--- src/rtl/alu_dispatch_if.sv ---
// rtl/alu_dispatch_if.sv - command and result handshake bundle for alu_dispatch
// The dispatcher is the slave on both ports; the caller side is the master.
interface alu_dispatch_if #(
    parameter int W     = 65,
    parameter int OPW   = 9,
    parameter int TAG_W = 4
);
    logic             cmd_valid;
    logic             cmd_ready;
    logic [OPW-1:0]   cmd_op;
    logic [W-1:0]     cmd_a;
    logic [W-1:0]     cmd_b;
    logic [TAG_W-1:0] cmd_tag;

    logic             res_valid;
    logic             res_ready;
    logic [W-1:0]     res_data;
    logic [TAG_W-1:0] res_tag;
    logic             res_err;

    modport slave (
        input  cmd_valid, cmd_op, cmd_a, cmd_b, cmd_tag, res_ready,
        output cmd_ready, res_valid, res_data, res_tag, res_err
    );

    modport master (
        output cmd_valid, cmd_op, cmd_a, cmd_b, cmd_tag, res_ready,
        input  cmd_ready, res_valid, res_data, res_tag, res_err
    );
endinterface

--- src/rtl/alu_dispatch.sv ---
// rtl/alu_dispatch.sv - issue unit for one alu core with error screening and in-order result FIFO
// Two tracking stages mirror the core's registered latency; results land in a credit-protected FIFO.
module alu_dispatch #(
    parameter int W     = 65,
    parameter int OPW   = 9,
    parameter int TAG_W = 4,
    parameter int DEPTH = 4
) (
    input  logic               c,
    input  logic               rst,
    alu_dispatch_if.slave      bus,
    output logic [W-1:0]       alu_a,
    output logic [W-1:0]       alu_b,
    output logic [OPW-1:0]     alu_instr,
    input  logic [W-1:0]       alu_out,
    output logic               busy
);
    localparam int PW = $clog2(DEPTH);
    localparam int CW = PW + 1;
    localparam logic [OPW-1:0] OP_NOOP = OPW'(128);
    localparam logic [OPW-1:0] OP_DIV  = OPW'(3);
    localparam logic [OPW-1:0] OP_MOD  = OPW'(4);

    logic [W-1:0]     alu_a_q, alu_a_d;
    logic [W-1:0]     alu_b_q, alu_b_d;
    logic [OPW-1:0]   alu_instr_q, alu_instr_d;

    logic             s1_valid_q, s1_valid_d;
    logic             s1_err_q, s1_err_d;
    logic [TAG_W-1:0] s1_tag_q, s1_tag_d;
    logic             s2_valid_q;
    logic             s2_err_q;
    logic [TAG_W-1:0] s2_tag_q;

    logic [PW-1:0]    wr_ptr_q, rd_ptr_q;
    logic [CW-1:0]    count_q, count_d;

    logic [W-1:0]     mem_data [DEPTH];
    logic [TAG_W-1:0] mem_tag  [DEPTH];
    logic             mem_err  [DEPTH];

    logic [CW:0]      inflight;
    logic             accept, op_legal, zero_div, is_noop, push, pop;

    // Credit counts everything already issued, so the FIFO can never overflow.
    assign inflight      = {1'b0, count_q} + (CW+1)'(s1_valid_q) + (CW+1)'(s2_valid_q);
    assign bus.cmd_ready = !rst && (inflight < (CW+1)'(DEPTH));
    assign accept        = bus.cmd_valid && bus.cmd_ready;

    assign is_noop  = (bus.cmd_op == OP_NOOP);
    assign op_legal = (bus.cmd_op[OPW-1:4] == '0) || is_noop;
    assign zero_div = ((bus.cmd_op == OP_DIV) || (bus.cmd_op == OP_MOD)) && (bus.cmd_b == '0);

    assign push = s2_valid_q;
    assign pop  = bus.res_valid && bus.res_ready;

    always_comb begin
        alu_a_d     = alu_a_q;
        alu_b_d     = alu_b_q;
        alu_instr_d = OP_NOOP;
        s1_valid_d  = 1'b0;
        s1_err_d    = 1'b0;
        s1_tag_d    = bus.cmd_tag;
        if (accept && !is_noop) begin
            s1_valid_d = 1'b1;
            if (!op_legal || zero_div) begin
                alu_a_d  = '0;
                alu_b_d  = '0;
                s1_err_d = 1'b1;
            end else begin
                alu_a_d     = bus.cmd_a;
                alu_b_d     = bus.cmd_b;
                alu_instr_d = bus.cmd_op;
            end
        end
        count_d = count_q + CW'(push) - CW'(pop);
    end

    always_ff @(posedge c) begin
        if (rst) begin
            alu_a_q     <= '0;
            alu_b_q     <= '0;
            alu_instr_q <= OP_NOOP;
            s1_valid_q  <= 1'b0;
            s1_err_q    <= 1'b0;
            s1_tag_q    <= '0;
            s2_valid_q  <= 1'b0;
            s2_err_q    <= 1'b0;
            s2_tag_q    <= '0;
            wr_ptr_q    <= '0;
            rd_ptr_q    <= '0;
            count_q     <= '0;
        end else begin
            alu_a_q     <= alu_a_d;
            alu_b_q     <= alu_b_d;
            alu_instr_q <= alu_instr_d;
            s1_valid_q  <= s1_valid_d;
            s1_err_q    <= s1_err_d;
            s1_tag_q    <= s1_tag_d;
            s2_valid_q  <= s1_valid_q;
            s2_err_q    <= s1_err_q;
            s2_tag_q    <= s1_tag_q;
            if (push) wr_ptr_q <= wr_ptr_q + PW'(1);
            if (pop)  rd_ptr_q <= rd_ptr_q + PW'(1);
            count_q     <= count_d;
        end
    end

    // Storage is not reset; count gates visibility of stale entries.
    always_ff @(posedge c) begin
        if (!rst && push) begin
            mem_data[wr_ptr_q] <= s2_err_q ? '0 : alu_out;
            mem_tag[wr_ptr_q]  <= s2_tag_q;
            mem_err[wr_ptr_q]  <= s2_err_q;
        end
    end

    assign alu_a     = alu_a_q;
    assign alu_b     = alu_b_q;
    assign alu_instr = alu_instr_q;

    assign bus.res_valid = (count_q != '0);
    assign bus.res_data  = mem_data[rd_ptr_q];
    assign bus.res_tag   = mem_tag[rd_ptr_q];
    assign bus.res_err   = mem_err[rd_ptr_q];

    assign busy = s1_valid_q || s2_valid_q || (count_q != '0);
endmodule
--- src/flat_wrapper.sv ---
// flat-port wrapper written by rule: the top's interface ports become plain ports
module alu_dispatch_flat 
#(
    parameter int W     = 65,
    parameter int OPW   = 9,
    parameter int TAG_W = 4,
    parameter int DEPTH = 4
)
  (c, rst, alu_a, alu_b, alu_instr, alu_out, busy, bus_cmd_valid, bus_cmd_op, bus_cmd_a, bus_cmd_b, bus_cmd_tag, bus_res_ready, bus_cmd_ready, bus_res_valid, bus_res_data, bus_res_tag, bus_res_err);
  alu_dispatch_if #(.W(W), .OPW(OPW), .TAG_W(TAG_W)) bus_i ();
  input  logic c;
  input  logic rst;
  output logic [W-1:0] alu_a;
  output logic [W-1:0] alu_b;
  output logic [OPW-1:0] alu_instr;
  input  logic [W-1:0] alu_out;
  output logic busy;
  input wire logic [$bits(bus_i.cmd_valid)-1:0] bus_cmd_valid;
  input wire logic [$bits(bus_i.cmd_op)-1:0] bus_cmd_op;
  input wire logic [$bits(bus_i.cmd_a)-1:0] bus_cmd_a;
  input wire logic [$bits(bus_i.cmd_b)-1:0] bus_cmd_b;
  input wire logic [$bits(bus_i.cmd_tag)-1:0] bus_cmd_tag;
  input wire logic [$bits(bus_i.res_ready)-1:0] bus_res_ready;
  output wire logic [$bits(bus_i.cmd_ready)-1:0] bus_cmd_ready;
  output wire logic [$bits(bus_i.res_valid)-1:0] bus_res_valid;
  output wire logic [$bits(bus_i.res_data)-1:0] bus_res_data;
  output wire logic [$bits(bus_i.res_tag)-1:0] bus_res_tag;
  output wire logic [$bits(bus_i.res_err)-1:0] bus_res_err;
  assign bus_i.cmd_valid = bus_cmd_valid;
  assign bus_i.cmd_op = bus_cmd_op;
  assign bus_i.cmd_a = bus_cmd_a;
  assign bus_i.cmd_b = bus_cmd_b;
  assign bus_i.cmd_tag = bus_cmd_tag;
  assign bus_i.res_ready = bus_res_ready;
  assign bus_cmd_ready = bus_i.cmd_ready;
  assign bus_res_valid = bus_i.res_valid;
  assign bus_res_data = bus_i.res_data;
  assign bus_res_tag = bus_i.res_tag;
  assign bus_res_err = bus_i.res_err;
  alu_dispatch #(.W(W), .OPW(OPW), .TAG_W(TAG_W), .DEPTH(DEPTH)) u_core (.c(c), .rst(rst), .bus(bus_i), .alu_a(alu_a), .alu_b(alu_b), .alu_instr(alu_instr), .alu_out(alu_out), .busy(busy));
endmodule
--- config.mk ---
export PLATFORM = asap7
export DESIGN_NAME = alu_dispatch_flat
export DESIGN_NICKNAME = d
export VERILOG_FILES = /design/src/rtl/alu_dispatch_if.sv /design/src/rtl/alu_dispatch.sv /design/src/flat_wrapper.sv
export SDC_FILE = /design/constraint.sdc
export NUM_CORES = 1
export LEC_CHECK = 0
export BUFFER_PORTS_ARGS = -buffer_cell BUFx2_ASAP7_75t_R
export CAP_MARGIN = 20
export CORE_MARGIN = 2
export CORE_UTILIZATION = 45
export CORNER = BC
export CTS_CLUSTER_DIAMETER = 50
export DETAILED_ROUTE_END_ITERATION = 8
export PLACE_DENSITY = 0.68
export RECOVER_POWER = 50
export SLEW_MARGIN = 10
export SYNTH_ARGS = -nofsm -noshare
export SYNTH_HDL_FRONTEND = slang
export SYNTH_SLANG_ARGS = --single-unit
--- constraint.sdc ---
# times in ps, capacitances in fF
create_clock -name c -period 200 [get_ports c]
set_input_delay 0 -clock c [delete_from_list [all_inputs] [get_ports c]]
set_output_delay 0 -clock c [all_outputs]
set_load 1 [all_outputs]
=== After elaboration in Yosys (flattened, before gate mapping) ===
Memory sizes are Yosys's and may differ from the RTL's. A register that Yosys moved wholly into a read port is not among the register bits.
Cells that the tools add are included.

* Equal/unequal tests: 3
* Bitwise operators: 1
* Add/sub/neg operators: 6
* Order comparisons: 1
* Muxes and demuxes: 13
* Reductions and logical operators: 19

{| class="wikitable"
|+ Operator list
! cell !! number
|-
| $mux W65 || 3
|-
| $logic_not A65 Y1 || 1
|-
| $mux W2 || 6
|-
| $eq A9 B2 Y1 const B || 1
|-
| $eq A9 B3 Y1 const B || 1
|-
| $eq A9 B8 Y1 const B || 1
|-
| $logic_and A1 B1 Y1 || 6
|-
| $logic_not A5 Y1 || 1
|-
| $logic_or A1 B1 Y1 || 5
|-
| $add A2 B1 Y2 const B || 2
|-
| $add A3 B1 Y4 || 1
|-
| $add A4 B1 Y4 || 1
|-
| $lt A4 B3 Y1 const B || 1
|-
| $mux W1 || 4
|-
| $add A3 B1 Y3 || 1
|-
| $logic_not A1 Y1 || 3
|-
| $reduce_bool A3 Y1 || 1
|-
| $reduce_or A3 Y1 || 1
|-
| $sub A3 B1 Y3 || 1
|-
| $reduce_or A2 Y1 || 1
|-
| $not A1 Y1 || 1
|}

* RAM bits: 280
* Memories kept: 3
* Register bits: 158

{| class="wikitable"
|+ Memory list
! name !! words !! width !! rd ports !! clocked after Yosys merged registers in !! write ports !! RTL line !! RTL
|-
| u_core.mem_data || 4 || 65 || 1 || 1 || 1 || alu_dispatch.sv:38 || <nowiki>logic [W-1:0] mem_data [DEPTH];</nowiki>
|-
| u_core.mem_tag || 4 || 4 || 1 || 1 || 1 || alu_dispatch.sv:39 || <nowiki>logic [TAG_W-1:0] mem_tag [DEPTH];</nowiki>
|-
| u_core.mem_err || 4 || 1 || 1 || 1 || 1 || alu_dispatch.sv:40 || <nowiki>logic mem_err [DEPTH];</nowiki>
|}

=== Longest topological paths before layout ===
Gate-level depths: netlist of the first run.

* Word-level depth: 8
* Depth in mapped cells: 9
* Mapped depth without buffers: 8

=== Worst setup path after synthesis of the first run ===
No wires, ideal clock.

* Kind: register to register
* Start point: register u_core.count_q[0]
* End point: register u_core.alu_a_q[26] (netlist: u_core.alu_a[26])
* Cell stages (with the launch flop): 10
* Slack: -24.6 ps
* Required time: 185.0 ps
* Clock period less this slack: 224.6 ps
* Arrival time: 209.6 ps
* Buffers on the path: 3
* Cell sequence: DFFHQNx1 > MAJx2 > OA211x2 > BUFx2 > NAND2x1 > INVx1 > BUFx2 > BUFx2 > AND4x1 > AO21x2

* Cells in the longest elaborated chain, start to end: 6

{| class="wikitable"
|+ RTL lines
! what !! RTL line !! RTL
|-
| start: declaration || alu_dispatch.sv:36 || <nowiki>logic [CW-1:0] count_q, count_d;</nowiki>
|-
| start signal: assignment || alu_dispatch.sv:105 || <nowiki>count_q <= count_d;</nowiki>
|-
| $add A3 B1 Y4 || alu_dispatch.sv:46 || <nowiki>assign inflight = {1'b0, count_q} + (CW+1)'(s1_valid_q) + (CW+1)'(s2_valid_q);</nowiki>
|-
| $add A4 B1 Y4 || alu_dispatch.sv:46 ||
|-
| $lt A4 B3 Y1 || alu_dispatch.sv:47 || <nowiki>assign bus.cmd_ready = !rst && (inflight < (CW+1)'(DEPTH));</nowiki>
|-
| $logic_and A1 B1 Y1 || alu_dispatch.sv:47 ||
|-
| net bus_cmd_ready || flat_wrapper.sv:24 || <nowiki>output wire logic [$bits(bus_i.cmd_ready)-1:0] bus_cmd_ready;</nowiki>
|-
| $logic_and A1 B1 Y1 || alu_dispatch.sv:48 || <nowiki>assign accept = bus.cmd_valid && bus.cmd_ready;</nowiki>
|-
| $logic_and A1 B1 Y1 || alu_dispatch.sv:64 || <nowiki>if (accept && !is_noop) begin</nowiki>
|-
| end signal: assignment || alu_dispatch.sv:94 || <nowiki>alu_a_q <= alu_a_d;</nowiki>
|-
| end: declaration || alu_dispatch.sv:24 || <nowiki>logic [W-1:0] alu_a_q, alu_a_d;</nowiki>
|}

The timed path passes the listed nets, and every way through them passes these cells.
A chain may end at the register's enable or synchronous reset.

==> run_results.csv, run 1 <==
group,metric,value,unit
final_layout,seq_area,128,µm²
logic_synthesis,yosys_warnings,1,
power,vdd_drop_max,9.86,mV
worst_setup_path,worstReg2RegStart,"u_core.count_q[0]",
worst_setup_path,crit_path_end_kind,"output pin",
timing,hold_violations,0,
final_layout,n_antenna_cell,0,
worst_setup_path,cpMaxStageDelayCell,"DFFHQNx3",
logic_synthesis,yosys_most_used_dff,"DFFHQNx1",
timing,worst_pin_slew,236,ps
logic_synthesis,post-synth-top-area-cell,"DFFHQNx1",
timing,finalCriticalPeriod,252,ps
cts,clkSinkCount,440,
logic_synthesis,seq_area_frac_synth,44.7,%
drt,initialDrtViolationCount,699,
floorplan,die_height,29.3,µm
logic_synthesis,yosysTopAreaCellShare,44.7,%
timing,worst_slack,-51.8,ps
final_layout,final_nets,4035,
logic_synthesis,synth_most_common_cell,"DFFHQNx1",
cts,clk_path_buf_depth,3,
worst_setup_path,crit_path_max_fanout,18,
worst_setup_path,cp_top_family,"buffers and inverters",
cts,path_clk_slew,14,ps
worst_setup_path,crit_buf_inv,3,
worst_setup_path,crit_cells,6,
floorplan,core_area,625,µm²
timing,holdWs,3.73,ps
power,p_leak,290,nW
floorplan,start_util,46.0,%
worst_setup_path,startpoint_type,"flip-flop",
global_routing,grt_usage,10.7,%
final_layout,multi_input_area,133,µm²
placement,placed_cells,2928,
timing,max_slew_margin,26.1,%
worst_setup_path,r2r.worst_path.cells,7,
drt,wl,10100,µm
drt,wl_per_cell,2.48,µm
logic_synthesis,synth_common_cells,"440 x DFFHQNx1, 404 x AO21x1, 352 x INVx1",
logic_synthesis,synth_area,287,µm²
final_layout,synthToLayoutAreaGrowth,48.6,%
logic_synthesis,syn_avg_cell_area,0.122,µm²
final_layout,drive_above_1_share,52.6,%
global_routing,grt_pass1_wl,12100,µm
cts,cts_made_buffers,24,
floorplan,die_area,856,µm²
timing,drv_slew,0,
floorplan,die_x,29.3,µm
logic_synthesis,async_flop_share,0,%
placement,place_hpwl,5100,µm
drt,ant_nets,0,
outcome,outcome,"finished with violations",
cts,htreeDepth,1,
final_layout,fillers,2474,
worst_setup_path,critPathRequiredTime,200,ps
worst_setup_path,path_common_cell,"BUFx6f",
worst_hold_path,hold_class,"in -> reg",
worst_setup_path,rrSetupSlack,-30,ps
global_routing,grt-ovfl-total,0,
logic_synthesis,synthCells,2359,
timing,tns,-7637,ps
power,p_per_area,26800,mW/mm²
cts,cts_tree,"built",
drt,dr.pass1.iters,4,
timing,setup_violations,419,
timing,rsz0062_at_grt,"true",
timing,max_freq,3970,MHz
cts,clk_latency,75,ps
global_routing,grt_pass1_vias,23200,
worst_setup_path,cp_cell_sequence,"BUFx6f -> BUFx6f -> NAND2x1 -> OA211x2 -> AO21x1 -> BUFx2",
drt,drcViolationCount,0,
final_layout,fin_cells,4070,
drt,via_per_inst,6.92,
logic_synthesis,ys_ff_latch,440,
outcome,violations,"negative setup slack",
cts,cts_root_buf,"BUFx8",
drt,vias,28200,
global_routing,grt_max_degree,77,
run,cap_violations,0,
worst_setup_path,worstSetupPathType,"reg -> out",
worst_setup_path,r2r-end,"u_core.alu_b[58]",
timing,fin_crit_sh,126,%
placement,gp_congestion,0.579,
logic_synthesis,synth_area_leaders,"DFFHQNx1 45%, AO21x1 12%, NOR2x1 10%",
worst_setup_path,worst_path_largest_cell_delay,54,ps
final_layout,finalCoreUtilization,68.3,%
floorplan,design.portCount,424,
worst_setup_path,cp_data_arrival_time,252,ps
floorplan,num_rows,92,
worst_setup_path,crit_end,"bus_res_data[61]",
timing,skew,8.60,ps
logic_synthesis,synthDistinctLibCells,28,
placement,port_buffers,423,
==> how the worst min path moves through the flow <==
stage	to	depth (start not counted)	from
2_1_floorplan	u_core.alu_instr[0]	1	bus_cmd_op[0]
6_report	u_core.mem_data[2][35]	7	alu_out[35]
3_5_place_dp	u_core.alu_instr[3]	2	bus_cmd_op[3]
4_1_cts	u_core.mem_data[2][24]	3	alu_out[24]
3_3_place_gp	u_core.alu_instr[3]	2	bus_cmd_op[3]
5_1_grt	u_core.mem_data[3][64]	7	alu_out[64]
==> layout make-up <==
| class | instances | area share (%) |
|---|---|---|
| multi-input combinational | 1385 | 31.1 |
| timing repair buffer | 1615 | 31.0 |
| sequential | 440 | 30.1 |
| inverter | 352 | 3.63 |
| clock buffer | 36 | 2.34 |
| tap | 231 | 1.58 |
| clock inverter | 7 | 0.184 |
| tie | 4 | 0.0410 |
==> routing by layer <==
layer | wire length (µm) | up-vias | track usage [%]
M7 | 12 | - | 0
M6 | 20 | 6 | 0
M5 | 533 | 25 | 2.73
M4 | 1550 | 516 | 5.73
M3 | 4880 | 2676 | 21.6
M2 | 3080 | 14400 | 22.2
M1 | - | 10500 | -
==> flip-flops by register name (all words and copies together) (netlist names), named ones only <==
signal / flops
u_core.alu_a: 65
u_core.alu_b: 65
u_core.alu_instr: 9
u_core.count_q: 3
u_core.mem_data: 260
u_core.mem_err: 4
u_core.mem_tag: 16
u_core.push: 1
u_core.rd_ptr_q: 2
u_core.s1_err_q: 1
u_core.s1_tag_q: 4
u_core.s1_valid_q: 1
u_core.s2_err_q: 1
u_core.s2_tag_q: 4
u_core.wr_ptr_q: 2
==> report_power, final <==
| group | total, W | internal, W | switching, W |
|---|---|---|---|
| Clock | 0.00266 | 0.00143 | 0.00122 |
| Combinational | 0.00422 | 0.00254 | 0.00167 |
| Sequential | 0.00455 | 0.00417 | 0.000379 |
==> stage by stage <==
stage	setup WS [ps]	instance area (µm²)	power (W)
floorplan	-9.73	289	0.00703
global placement	-13.9	323	0.00790
detailed placement	-16.2	323	0.00793
CTS	-52.6	383	0.0110
global route	-61.2	427	0.0117
finish	-51.8	427	0.0114
==> cells by family (layout without fill, tap and decap cells) <==
family                   after synthesis  after routing  synth area share (%)
flip-flops                           440            440                  44.7
AO/OA/AOI/OAI                        629            629                  21.1
AND/OR/NAND/NOR                      746            749                  23.6
adder cells (fa/ha/maj)                2              2                 0.117
XOR/XNOR                               5              5                 0.279
other                                  1              4                0.0152
buffers and inverters                536           2010                  10.2
==> worst reg2reg max path, stage by stage, from the launching register on <==
cell and delay, ps:
DFFHQNx1 50, MAJx2 25, OA211x2 23, NAND2x1 23, BUFx3 26, BUFx24 21
OR4x1 38, OAI21x1 8
==> placed cells by master (no fill, tap or decap), types with 10 or more instances in the layout <==
master,instances
BUFx2,1409
DFFHQNx1,435
AO21x1,403
INVx1,350
NOR2x1,299
AND2x2,148
BUFx3,96
OR4x1,84
NAND2x1,81
OA211x2,71
OAI21x1,66
AND4x1,65
AO21x2,64
BUFx6f,55
NOR2x2,40
BUFx12f,39
BUFx16f,24
BUFx4f,13
OA21x2,12
AOI21x1,12
AND3x1,10
==> what timing repair did <==
| action | 4_1_cts | 5_1_grt |
|---|---|---|
| cloned | 10 | 27 |
| resized for setup | 94 | 150 |
| endpoints found under the hold margin | 426 | 209 |
| hold buffers | 601 | 431 |
| pin swaps | 14 | 83 |
| setup endpoints to repair | 181 | 292 |
| setup buffers | 9 | 25 |
Note: power is estimated with default switching activity, not from simulation.
==> run 2: changes to the inputs <==
PLACE_DENSITY = not set   (was 0.68)
PLACE_DENSITY_LB_ADDON = 0.2   (was not set)
SKIP_CTS_REPAIR_TIMING = 1   (was not set)
==> run 2 against run 1 <==
  * The run ends with negative hold slack, negative setup slack unresolved
  * Critical path type unchanged
  * Sequential power barely moved
  * Largest power group unchanged
  * Routed wire length fell by 22%
  * Utilization fell by 6.3 points
==> run_results.csv, run 2 (synthesis results as in run 1) <==
group,metric,value,unit
outcome,outcome,"finished with violations",
outcome,violations,"negative hold slack, negative setup slack",
timing,worst_slack,-49.4,ps
global_routing,grt_pass1_wl,10500,µm
placement,dpl_worst_slack,-8.73,ps
cts,clk_latency,72,ps
power,p_leak,265,nW
final_layout,n_antenna_cell,0,
worst_setup_path,cp_data_arrival_time,249,ps
timing,holdWs,-44.6,ps
final_layout,final_common_cell,"BUFx2",
timing,skew,7.27,ps
worst_setup_path,worstReg2RegStart,"u_core.push",
cts,htreeDepth,1,
drt,wl_per_cell,2.16,µm
cts,path_clk_slew,16,ps
power,p_per_area,28600,mW/mm²
floorplan,die_area,856,µm²
timing,rsz0062_at_grt,"true",
timing,drv_slew,0,
cts,clkSinkCount,440,
run,cap_violations,0,
floorplan,design.portCount,424,
timing,worst_pin_slew,284,ps
worst_setup_path,critPathRequiredTime,200,ps
final_layout,synthToLayoutAreaGrowth,34.9,%
final_layout,fin_cells,3622,
final_layout,final_cell_mix,"1011 x BUFx2, 435 x DFFHQNx1, 402 x AO21x1",
timing,fin_crit_sh,125,%
placement,gp_congestion,0.591,
cts,clk_path_buf_depth,3,
placement,placed_cells,2925,
drt,wl,7820,µm
drt,via_per_inst,6.64,
final_layout,final_nets,3586,
global_routing,grt-ovfl-total,0,
cts,cts_root_buf,"BUFx8",
drt,drcViolationCount,0,
cts,cts_made_buffers,24,
timing,max_slew_margin,11.1,%
floorplan,num_rows,92,
final_layout,largest_reg_flops,260,
final_layout,largest-register,"u_core.mem_data",
drt,ant_nets,0,
drt,routed-wl-m4,1050,µm
power,vdd_drop_max,9.81,mV
worst_hold_path,hold_class,"in -> reg",
floorplan,core_area,625,µm²
worst_hold_path,min_from,"alu_out[25]",
timing,hold_violations,233,
placement,place_hpwl,5070,µm
cts,cts_tree,"built",
floorplan,die_x,29.3,µm
global_routing,grt_max_degree,77,
worst_setup_path,startpoint_type,"flip-flop",
global_routing,grt_usage,9.34,%
timing,finalCriticalPeriod,249,ps
drt,wl_m3,3670,µm
timing,max_freq,4010,MHz
worst_setup_path,crit_path_max_fanout,12,
timing,setup_violations,352,
drt,dr.pass1.iters,4,
worst_setup_path,worstSetupPathType,"reg -> out",
placement,port_buffers,423,
floorplan,start_util,46.0,%
final_layout,fillers,3106,
drt,initialDrtViolationCount,398,
drt,vias,24000,
worst_setup_path,crit_path_end_kind,"output pin",
global_routing,grt_pass1_vias,19500,
floorplan,die_height,29.3,µm
final_layout,drive_above_1_share,45.2,%
drt,wl_m2,2760,µm
-- run 2: cell types whose count changed in the layout (fill, tap and decap cells not counted), moves of 8 or more --
cell and delta:
BUFx12f -22, BUFx2 -398, BUFx3 -19, BUFx6f -8, NOR2x1 +39, NOR2x2 -39
-- run 2: stage by stage --
step	util [%]	cell area (µm²)	TNS, ps	total power, W
floorplan	-	289	-1084	0.00703
global placement	51.8	324	-456	0.00791
detailed placement	51.8	324	-568	0.00794
CTS	53.6	335	-4124	0.0105
global route	62.0	388	-8349	0.0114
finish	62.0	388	-6261	0.0111
-- run 2: worst max-delay path: stages, from the launching register on --
cell and delay (ps):
DFFHQNx3 52, BUFx6f 18, BUFx12f 14, BUFx6f 20, NAND2x1 7, OA211x2 25
AO21x1 17, BUFx2 16
-- run 2: final cells by class --
cell class,instances,area [µm²],area share [%]
Clock buffer,36,10.0,2.58
Clock inverter,8,1.02,0.263
Inverter,352,15.5,3.99
Multi-Input combinational cell,1383,130,33.6
Sequential cell,440,128,33.1
Tap cell,231,6.74,1.74
Tie cell,4,0.175,0.0451
Timing Repair Buffer,1168,95.6,24.7
-- run 2: power by group --
group / internal (W) / total, W / switching [W]
registers: 0.00417 / 0.00454 / 0.000373
logic: 0.00229 / 0.00384 / 0.00155
clock network: 0.00145 / 0.00269 / 0.00124
-- run 2: worst paths after layout --
check	slack [ps]	cells past startpoint	to
min	-45	3	u_core.mem_data[2][25]
max reg2reg	-32	7	u_core.mem_data[2][35]
max	-49	7	bus_res_data[47]
min reg2reg	33	1	u_core.s2_tag_q[1]
-- run 2: routing by layer --
metal / vias up / GRT usage, %
M7: - / 0
M2: 12600 / 19.9
M6: 0 / 0
M4: 285 / 5.76
M5: 2 / 3.17
M1: 9617 / -
M3: 1508 / 17.3
==> run 3: changes to the inputs <==
BUFFER_PORTS_ARGS = -buffer_cell BUFx4_ASAP7_75t_R   (was -buffer_cell BUFx2_ASAP7_75t_R)
==> run 3 against run 2 <==
  * Worst hold slack improved by 6.1 ps
  * The flow still finishes with violations (negative hold slack, negative setup slack)
  * Register-to-register slack gained 12 ps
  * Clock power is 4% higher
  * Fmax fell by 3.9%
  * Setup slack worse by 10 ps
  * Clock skew rose by 1.1 ps
==> run_results.csv, run 3 (synthesis results as in run 1) <==
group,metric,value,unit
cts,cts_made_buffers,24,
power,switching_share,27.7,%
placement,port_buffers,423,
placement,placed_cells,2919,
timing,drv_slew,0,
final_layout,final_nets,3590,
final_layout,seq_area,128,µm²
cts,cts_root_buf,"BUFx8",
final_layout,synthToLayoutAreaGrowth,41.3,%
cts,clk_latency,74,ps
worst_setup_path,startpoint_type,"flip-flop",
drt,wl_m3,3790,µm
timing,max_freq,3850,MHz
floorplan,num_rows,92,
final_layout,fillers,2889,
drt,routed-wl-m4,1090,µm
global_routing,grt-ovfl-total,0,
global_routing,grt_max_degree,81,
worst_setup_path,worstSetupPathType,"reg -> out",
cts,clk_path_buf_depth,3,
final_layout,finalCoreUtilization,65.0,%
drt,wl_m2,2770,µm
timing,worst_slack,-59.6,ps
timing,holdWs,-38.5,ps
cts,cts_tree,"built",
final_layout,final_cell_mix,"612 x BUFx2, 433 x DFFHQNx1, 403 x AO21x1",
floorplan,design.portCount,424,
outcome,violations,"negative hold slack, negative setup slack",
power,switchingPower,0.00318,W
power,p_clk_share,24.2,%
floorplan,start_util,46.0,%
drt,via_per_inst,6.61,
worst_setup_path,crit_path_end_kind,"output pin",
timing,hold_violations,168,
drt,wl,7980,µm
final_layout,fin_cells,3626,
timing,setup_violations,201,
timing,worst_pin_slew,202,ps
placement,gp_congestion,0.578,
power,finalPower,0.0115,W
timing,rsz0062_at_grt,"true",
final_layout,multi_input_area,133,µm²
final_layout,final_common_cell,"BUFx2",
cts,path_clk_slew,14,ps
power,p_per_area,28300,mW/mm²
worst_setup_path,crit_path_max_fanout,40,
drt,ant_nets,0,
floorplan,core_area,625,µm²
placement,place_hpwl,5090,µm
final_layout,n_antenna_cell,0,
placement,dpl_worst_slack,-21.8,ps
worst_hold_path,hold_class,"in -> reg",
final_layout,drive_above_1_share,46.5,%
power,intPower,0.00832,W
floorplan,die_height,29.3,µm
cts,htreeDepth,1,
outcome,outcome,"finished with violations",
drt,drcViolationCount,0,
floorplan,die_area,856,µm²
global_routing,grt_usage,9.44,%
power,power_frac_seq,39.5,%
timing,fin_crit_sh,130,%
power,vdd_drop_max,9.60,mV
drt,initialDrtViolationCount,501,
worst_setup_path,critPathRequiredTime,200,ps
global_routing,grt_pass1_wl,10600,µm
timing,max_slew_margin,36.9,%
timing,finalCriticalPeriod,260,ps
worst_setup_path,cp_data_arrival_time,260,ps
power,p_leak,281,nW
drt,dr.pass1.iters,4,
cts,clkSinkCount,440,
drt,vias,24000,
timing,tns,-4720,ps
final_layout,largest-register,"u_core.mem_data",
run,cap_violations,0,
global_routing,grt_pass1_vias,19400,
timing,skew,8.36,ps
drt,wl_per_cell,2.20,µm
floorplan,die_x,29.3,µm
final_layout,largest_reg_flops,260,
power,combPwrFrac,36.2,%
[run 3: final cells by class]
class | count | area share, %
Clock buffer | 37 | 2.66
Clock inverter | 7 | 0.147
Inverter | 352 | 3.82
Multi-Input combinational cell | 1385 | 32.8
Sequential cell | 440 | 31.6
Tap cell | 231 | 1.66
Tie cell | 4 | 0.0431
Timing Repair Buffer | 1170 | 27.3
[run 3: power by group through the flow]
stage                     clock [W]  combinational [W]  sequential, W
after detailed placement          0            0.00358        0.00466
final                       0.00279            0.00417        0.00455
after global routing        0.00290            0.00436        0.00457
after floorplan                   0            0.00240        0.00463
after global placement            0            0.00357        0.00465
after CTS                   0.00280            0.00360        0.00455
[run 3: routing by layer]
layer	vias up	GRT usage, %	share of wire (%)
M1	9630	-	-
M2	12600	20.0	35
M3	1466	17.3	47
M4	280	6.17	14
M5	12	3.11	4.1
M6	0	0	0.11
M7	-	0	0
[run 3: path summary, 6_finish.rpt]
check                          start                      to  slack [ps]  cells after the start
setup / recovery           flip-flop        bus_res_data[18]         -60                      4
hold / removal           alu_out[10]  u_core.mem_data[0][10]         -39                      3
setup reg to reg         u_core.push         u_core.alu_a[3]         -20                     10
hold reg to reg   u_core.s1_tag_q[1]      u_core.s2_tag_q[1]          27                      1
[run 3: worst max-delay path, cell delays in order, from the launching register on]
cell,delay [ps]
DFFHQNx3,62
BUFx24,28
OA211x2,34
AO21x1,17
BUFx4,19
[run 3: per-stage QoR]
step | hold slack, ps | cell area [µm²]
floorplan | -0.538 | 289
global placement | 18.8 | 335
detailed placement | 18.7 | 335
CTS | -66.6 | 346
global route | -42.0 | 406
finish | -38.5 | 406
